--- src/rtl/result_writer.sv ---
// rtl/result_writer.sv - packs filtered 8-bit pixels MSB-first into 32-bit words and writes them to the BRAM result region
module result_writer #(
  parameter int                  DATA_WIDTH     = 32,
  parameter int                  ADDR_WIDTH     = 32,
  parameter logic [ADDR_WIDTH-1:0] RESULT_ADDR  = 32'hB000_1000,
  parameter int                  PIXEL_SIZE     = 8,
  parameter int                  IMAGE_SIZE     = 676,
  parameter int                  TOT_NUM_IMAGES = 4
) (
  input  logic                  clk,
  input  logic                  reset,
  input  logic                  start,
  input  logic [PIXEL_SIZE-1:0] pixel_in,
  input  logic                  pixel_in_valid,
  output logic                  pixel_ready,
  output logic [ADDR_WIDTH-1:0] bram_addr,
  output logic [DATA_WIDTH-1:0] bram_din,
  output logic                  bram_en,
  output logic [3:0]            bram_we,
  output logic                  busy,
  output logic                  done
);

  localparam int PIX_W = $clog2(IMAGE_SIZE + 1);
  localparam int IMG_W = $clog2(TOT_NUM_IMAGES + 1);

  typedef enum logic [1:0] {ST_IDLE, ST_COLLECT, ST_DONE} state_t;

  state_t                state;
  logic                  prev_start;
  logic [1:0]            index_count;
  logic [PIX_W-1:0]      pixel_count;
  logic [IMG_W-1:0]      image_count;
  logic [DATA_WIDTH-1:0] pack_reg;
  logic [ADDR_WIDTH-1:0] wr_ptr;

  logic                  start_edge;
  logic                  accept;
  logic                  image_last;
  logic                  word_done;
  logic [DATA_WIDTH-1:0] lane_word;
  logic [DATA_WIDTH-1:0] merged_word;

  assign pixel_ready = (state == ST_COLLECT);
  assign start_edge  = start && !prev_start;
  assign accept      = pixel_ready && pixel_in_valid;
  assign image_last  = (pixel_count == PIX_W'(IMAGE_SIZE - 1));
  assign word_done   = (index_count == 2'd3) || image_last;

  // Lane 0 is the most significant byte so the reader's unpacking matches.
  always_comb begin
    lane_word   = {pixel_in, {(DATA_WIDTH-PIXEL_SIZE){1'b0}}} >> (32'(index_count) * PIXEL_SIZE);
    merged_word = pack_reg | lane_word;
  end

  always_ff @(posedge clk or posedge reset) begin
    if (reset) begin
      state       <= ST_IDLE;
      prev_start  <= 1'b0;
      index_count <= '0;
      pixel_count <= '0;
      image_count <= '0;
      pack_reg    <= '0;
      wr_ptr      <= '0;
      bram_addr   <= '0;
      bram_din    <= '0;
      bram_en     <= 1'b0;
      bram_we     <= 4'h0;
      busy        <= 1'b0;
      done        <= 1'b0;
    end else begin
      prev_start <= start;
      bram_en    <= 1'b0;
      bram_we    <= 4'h0;
      case (state)
        ST_IDLE, ST_DONE: begin
          if (start_edge) begin
            state       <= ST_COLLECT;
            index_count <= '0;
            pixel_count <= '0;
            image_count <= '0;
            pack_reg    <= '0;
            wr_ptr      <= RESULT_ADDR;
            busy        <= 1'b1;
            done        <= 1'b0;
          end
        end
        ST_COLLECT: begin
          if (accept) begin
            if (word_done) begin
              // Completed word goes out; the pack register restarts empty so
              // a short final word of an image has zeroed trailing lanes.
              bram_din    <= merged_word;
              bram_addr   <= wr_ptr;
              bram_en     <= 1'b1;
              bram_we     <= 4'hF;
              wr_ptr      <= wr_ptr + ADDR_WIDTH'(4);
              pack_reg    <= '0;
              index_count <= '0;
            end else begin
              pack_reg    <= merged_word;
              index_count <= index_count + 2'd1;
            end
            if (image_last) begin
              pixel_count <= '0;
              image_count <= image_count + IMG_W'(1);
              if (image_count == IMG_W'(TOT_NUM_IMAGES - 1)) begin
                state <= ST_DONE;
                busy  <= 1'b0;
                done  <= 1'b1;
              end
            end else begin
              pixel_count <= pixel_count + PIX_W'(1);
            end
          end
        end
        default: state <= ST_IDLE;
      endcase
    end
  end

endmodule

--- config.mk ---
export PLATFORM = ihp-sg13g2
export DESIGN_NAME = result_writer
export DESIGN_NICKNAME = d
export VERILOG_FILES = /design/src/rtl/result_writer.sv
export SDC_FILE = /design/constraint.sdc
export NUM_CORES = 1
export LEC_CHECK = 0
export BUFFER_PORTS_ARGS = -buffer_cell sg13g2_buf_2
export CAP_MARGIN = 10
export CORE_MARGIN = 20
export CORE_UTILIZATION = 26
export CTS_CLUSTER_DIAMETER = 120
export CTS_CLUSTER_SIZE = 5
export DETAILED_ROUTE_END_ITERATION = 6
export GPL_ROUTABILITY_DRIVEN = 0
export PLACE_DENSITY = 0.47
export SYNTH_ARGS = -nofsm -noshare
export SYNTH_HDL_FRONTEND = slang
export SYNTH_SLANG_ARGS = --single-unit
--- constraint.sdc ---
create_clock -name clk -period 5.8 [get_ports clk]
set_clock_uncertainty 0.2 [all_clocks]
set_input_delay 1.16 -clock clk [delete_from_list [all_inputs] [get_ports clk]]
set_output_delay 1.16 -clock clk [all_outputs]
set_load 0.03 [all_outputs]
==> results of run 1 <==
==> through the flow <==
step                total power [mW]  instances  worst slack [ns]  instance area, sq um
floorplan                       2.30        666              1.76                 12000
global placement                2.53        747              2.60                 12600
detailed placement              2.53        747              2.49                 12600
CTS                             3.73        811              2.86                 14200
global route                    3.85        811              2.65                 14200
finish                          3.68        811              2.88                 14200
==> critical path, stage by stage <==
cell	delay (ns)
buf_2	0.06
nor2b_1	0.12
nand2_1	0.17
a221oi_1	0.38
buf_1	0.20
buf_1	0.14
buf_1	0.14
buf_1	0.15
buf_1	0.16
buf_1	0.19
nor2_1	0.07
==> layout make-up <==
| cell class | instances | area, sq um |
|---|---|---|
| Timing Repair Buffer | 144 | 1190 |
| Clock buffer | 49 | 1500 |
| Inverter | 26 | 142 |
| Multi-Input combinational cell | 430 | 4120 |
| Sequential cell | 145 | 7100 |
| Fill cell | 3000 | 31300 |
| Tie cell | 2 | 14.5 |
| Clock inverter | 15 | 81.6 |
==> metal layers <==
metal	up-vias	share of wire, %	GRT usage, %
Metal2	2342	51	11.2
Metal3	16	49	8.55
Metal4	0	0.19	0
Metal1	2652	-	-
Metal5	-	0	0
==> report_power, final <==
| part | internal (mW) | switching (mW) | total (mW) |
|---|---|---|---|
| Combinational | 0.218 | 0.430 | 0.648 |
| Sequential | 1.74 | 0.104 | 1.85 |
| Clock | 0.825 | 0.361 | 1.19 |
==> Yosys cell counts (all sizes together) <==
library cell	number
dfrbpq	145
o21ai	75
a21oi	74
nand2	71
buf	63
nor2	48
inv	26
and2	24
nand3	21
a21o	20
mux2	19
nor2b	14
nand4	10
and4	9
nor3	9
nor4	9
and3	5
nand2b	5
xnor2	5
nand3b	3
or2	3
a221oi	2
a22oi	2
xor2	2
tielo	1
==> path summary, 6_finish.rpt <==
path | endpoint | from | depth (start not counted) | slack (ns)
setup / recovery | pack_reg[11]$_DFFE_PP0P_ | start | 11 | 2.88
hold / removal | pack_reg[0]$_DFFE_PP0P_ | pack_reg[0]$_DFFE_PP0P_ | 1 | 0.07
setup reg to reg | pack_reg[11]$_DFFE_PP0P_ | pixel_count[0]$_DFFE_PP0P_ | 10 | 3.25
hold reg to reg | pack_reg[0]$_DFFE_PP0P_ | pack_reg[0]$_DFFE_PP0P_ | 1 | 0.07
max in group asynchronous | bram_addr[23]$_DFFE_PP0P_ | reset | 7 | 3.21
min in group asynchronous | pack_reg[7]$_DFFE_PP0P_ | reset | 2 | 0.90
==> kinds of logic after synthesis <==
kind of cell,count (synthesis),synth area share [%]
and+or+nand+nor,231,16.8
AOI/OAI and AO/OA,173,13.8
DFF,145,59.0
buffers and inverters,89,6.66
muxes,19,2.86
xor gates and xnor gates,7,0.844
other,1,0.0603
==> impl_metrics.ini, run 1 <==
[cts]
ctsResizeCount = 0
cts_root_buf = buf_8
cts_buffers = 49
cts_hold_buf = 0
cts_sinks = 145
cts_setup_buffers = 0
cts_tree = built
clk_latency_ns = 0.37
max-clock-path-buffers = 3
clkSlewWorstSetupHoldPaths_ns = 0.02
htreeDepth = 5

[timing]
hold_slack_ns = 0.0716
finalCritPeriodShare_pct = 50.4
hold_viol = 0
relSlewSlack_pct = 79.5
timing.setup.tns_ns = 0
fmax_ghz = 0.342
fin_crit_ns = 2.92
rsz0062_at_grt = false
tightestPinTransition_ns = 0.514
report.final.slew_viol_count = 0
setup_violations = 0
drv_fanout = 1

[setup_path]
cp-end-kind = flip-flop
critPathKind = primary input to flip-flop
required_ns = 5.84
critPathMaxFanout = 8
arrival_ns = 2.96
cp-start-kind = primary input

[logic_synthesis]
netlist_area_sq_um = 12000
synthTopCellsByArea = dfrbpq_1 (59%), o21ai_1 (5.7%), a21oi_1 (5.6%), nand2_1 (4.3%), nor2_1 (2.9%)
syn_avg_cell_area_sq_um = 18.1
seq_area_frac_synth_pct = 59.0
yosysTopAreaCellShare_pct = 59.0
yosys.cell_types.count = 31
syn_inst = 665
synth_top_cell_by_area = dfrbpq_1
synth-seq-cells = 145
yosysWarnings = 1

[die]
die_w_um = 255
ioPinCount = 84
taps = 0
core_area_sq_um = 45400
fp.dieArea_sq_um = 65100
dieHeight_um = 255
start_util_pct = 26.5
placementRows = 56

[grt]
grt_max_degree = 17
grt_pass1_vias = 5287
grt_antenna_before_repair = 0
grt_pass1_wl_um = 36800
grtUsageTotal_pct = 4.88
grt_overflow = 0

[placement]
io_buffers = 81
dp_hpwl_um = 17500

[final_layout]
fin_nets = 810
final_cell_mix = dfrbpq_1 (145), buf_2 (81), o21ai_1 (75)
drive_gt1_share_pct = 16.4
area_growth_pct = 17.7
fin_util_pct = 31.2
n_antenna_cell = 0
final_common_cell = dfrbpq_1

[detailed_routing]
wl_per_cell_um = 29.3
routed-wl-metal4_um = 44
vias = 5010
antenna_left = 0
dr_wl_metal3_um = 11600
wl_metal2_um = 12100
vias_per_cell = 6.18
drtIter0Drc = 167
drtPass1Iterations = 4
wl_um = 23800
drcViolationCount = 0

[power_and_ir_drop]
power_density_nw_per_um2 = 260
p_leak_nw = 2030
ir_worst_vdd_mv = 2.07

[run]
maxCapViolCount = 0

[run_status]
status = finished, violations left
violations = fanout limit

[hold_path]
hp-class = flip-flop to flip-flop
Power figures use the tool's default switching activity.
==> inputs of run 2 (changes only) <==
--- a/config.mk
+++ b/config.mk
@@ -5,6 +5,7 @@
 export SDC_FILE = /design/constraint.sdc
 export NUM_CORES = 1
 export LEC_CHECK = 0
+export ABC_AREA = 1
 export BUFFER_PORTS_ARGS = -buffer_cell sg13g2_buf_2
 export CAP_MARGIN = 10
 export CORE_MARGIN = 20
@@ -13,7 +14,7 @@
 export CTS_CLUSTER_SIZE = 5
 export DETAILED_ROUTE_END_ITERATION = 6
 export GPL_ROUTABILITY_DRIVEN = 0
-export PLACE_DENSITY = 0.47
+export PLACE_DENSITY = 0.48
 export SYNTH_ARGS = -nofsm -noshare
 export SYNTH_HDL_FRONTEND = slang
 export SYNTH_SLANG_ARGS = --single-unit
==> constraint.sdc (replaced) <==
create_clock -name clk -period 2.81 [get_ports clk]
set_clock_uncertainty 0.2 [all_clocks]
set_input_delay 0.562 -clock clk [delete_from_list [all_inputs] [get_ports clk]]
set_output_delay 0.562 -clock clk [all_outputs]
set_load 0.03 [all_outputs]
==> impl_metrics.ini, run 2 <==
[power_and_ir_drop]
p_leak_nw = 1930
ir_worst_vdd_mv = 5.00
clock_power_share_pct = 30.8
p_int_mw = 5.87
p_sw_mw = 2.02
pwr-share-seq_pct = 48.3
swShare_pct = 25.6
p_total_mw = 7.89
combPwrFrac_pct = 20.9
power_density_nw_per_um2 = 563

[final_layout]
area_growth_pct = 21.2
fin_util_pct = 32.1
final_area_sq_um = 14000
layout.cells.non_filler = 843
final_cell_mix = dfrbpq_1 (145), inv_1 (109), nor2_1 (100)
n_antenna_cell = 0
fin_nets = 842
final_common_cell = dfrbpq_1
drive_gt1_share_pct = 18.9

[run_status]
violations = fanout limit
status = finished, violations left

[grt]
grt_pass1_vias = 5233
grtUsageTotal_pct = 4.88
grt_max_degree = 17
grt_pass1_wl_um = 35000
grt_overflow = 0
grt_antenna_before_repair = 0

[detailed_routing]
vias = 4749
drtPass1Iterations = 4
antenna_left = 0
drtIter0Drc = 132
vias_per_cell = 5.63
drcViolationCount = 0
wl_um = 22500
wl_per_cell_um = 26.7

[run]
maxCapViolCount = 0

[setup_path]
max_stage_delay_ns = 0.19
critPathKind = flip-flop to flip-flop
cp-end-kind = flip-flop
cp-start-kind = flip-flop
critPathMaxFanout = 8
cp_top_family = simple AND/OR/NAND/NOR gates
path_buf_inv = 4
required_ns = 2.86
critical_path.slowest_cell = dfrbpq_1
path_common_cell = nor2_2
crit_chain = nand2_2, nor3_1, nand4_1, nand2_1, nor2b_1, nor2_2, inv_4, nor2_2, buf_8, buf_2, buf_1, mux2_1
arrival_ns = 2.12

[logic_synthesis]
seq_area_frac_synth_pct = 61.5
syn_avg_cell_area_sq_um = 17.4
yosysTopAreaCellShare_pct = 61.5
synthTopCellsByArea = dfrbpq_1 (61%), o21ai_1 (6.4%), nor2_1 (6.3%), a21oi_1 (4.9%), inv_1 (4.5%)
yosys.cell_types.count = 31
synth-seq-cells = 145
synth_top_flop_cell = dfrbpq_1
yosysWarnings = 1
syn_inst = 663
synth_top_cell_by_area = dfrbpq_1
synthTopCellsByCount = dfrbpq_1 (145), nor2_1 (100), inv_1 (95)
netlist_area_sq_um = 11600
yosysMostFrequentCell = dfrbpq_1

[cts]
htreeDepth = 5
cts_root_buf = buf_8
cts_hold_buf = 0
clkSlewWorstSetupHoldPaths_ns = 0.03
cts_setup_buffers = 0
cts_tree = built
cts_sinks = 145
ctsResizeCount = 0
max-clock-path-buffers = 3
cts_buffers = 49
clk_latency_ns = 0.36

[timing]
tightestPinTransition_ns = 0.296
report.final.slew_viol_count = 0
hold_viol = 0
drv_fanout = 1
timing.setup.tns_ns = 0
fin_ws_ns = 0.739
finalCritPeriodShare_pct = 73.7
fmax_ghz = 0.483
setup_violations = 0
fin_crit_ns = 2.07
hold_slack_ns = 0.0734
relSlewSlack_pct = 88.2
rsz0062_at_grt = false

[die]
core_area_sq_um = 43700
dieHeight_um = 251
taps = 0
ioPinCount = 84
fp.dieArea_sq_um = 62900
start_util_pct = 26.4
die_w_um = 251
placementRows = 55

[placement]
dp_hpwl_um = 17000
pre_cts_ws_ns = 0.530
place_area_sq_um = 12400
dpl.cell_count = 779
io_buffers = 81

[hold_path]
hp-class = flip-flop to flip-flop
[run 2: changes by cell type after synthesis, moves of 9 or more]
cell	delta
buf_1	-17
a21oi_1	-11
nor3_1	+25
nor2b_1	-11
nor2_1	+52
a21o_1	-17
buf_2	-16
inv_1	+69
and4_1	-9
nand2_1	-34
and2_1	-23
[run 2: final cells by class]
cell class              count  area, sq um
clock buffers              49         1500
clock inverters            15         81.6
fillers                  2891        29700
inverters                  97          537
multi-input cells         387         3510
flip-flops and latches    145         7100
tie cells                   2         14.5
repair buffers            148         1260
[run 2: worst reg2reg max path, stage delays in order, from the launching register on]
cell and delay, ns:
dfrbpq_1 0.19, nand2_2 0.08, nor3_1 0.09, nand4_1 0.19, nand2_1 0.15, nor2b_1 0.08
nor2_2 0.15, inv_4 0.08, nor2_2 0.11, buf_8 0.12, buf_2 0.13, buf_1 0.19
mux2_1 0.19
[run 2: kinds of logic (layout without fill, tap and decap cells)]
group           count (synthesis)  count (layout)  share of synthesized area, %
buf+inv                       130             309                          8.13
xor+xnor                        1               1                         0.126
other cells                     1               2                        0.0628
flops                         145             145                          61.5
simple gates                  221             221                          15.9
compound gates                149             149                          11.9
mux                            16              16                          2.53
[run 2: final timing paths]
| kind | startpoint | endpoint | slack [ns] | cells past startpoint |
|---|---|---|---|---|
| worst max register to register | pixel_count[1]$_DFFE_PP0P_ | bram_din[2]$_DFFE_PP0P_ | 0.74 | 12 |
| min in group asynchronous | reset | busy$_DFFE_PP0P_ | 0.29 | 2 |
| worst max-delay path | pixel_count[1]$_DFFE_PP0P_ | bram_din[2]$_DFFE_PP0P_ | 0.74 | 12 |
| worst min-delay path | pack_reg[1]$_DFFE_PP0P_ | pack_reg[1]$_DFFE_PP0P_ | 0.07 | 2 |
| max in group asynchronous | reset | bram_din[3]$_DFFE_PP0P_ | 1.37 | 5 |
| worst min register to register | pack_reg[1]$_DFFE_PP0P_ | pack_reg[1]$_DFFE_PP0P_ | 0.07 | 2 |
[run 2: power by group through the flow]
stage          combinational (mW)  sequential (mW)  clock (mW)
2_1_floorplan               0.776             4.14           0
3_3_place_gp                 1.68             3.85           0
3_5_place_dp                 1.68             3.84           0
4_1_cts                      1.69             3.82        2.47
5_1_grt                      1.84             3.87        2.57
6_report                     1.65             3.81        2.43
[run 2: routing by layer]
metal / global-route usage [%] / vias to the layer above / routed length, um
Metal5: 0 / - / 0
Metal4: 0 / 0 / 65
Metal3: 8.31 / 16 / 10500
Metal2: 11.5 / 2113 / 11900
Metal1: - / 2620 / -
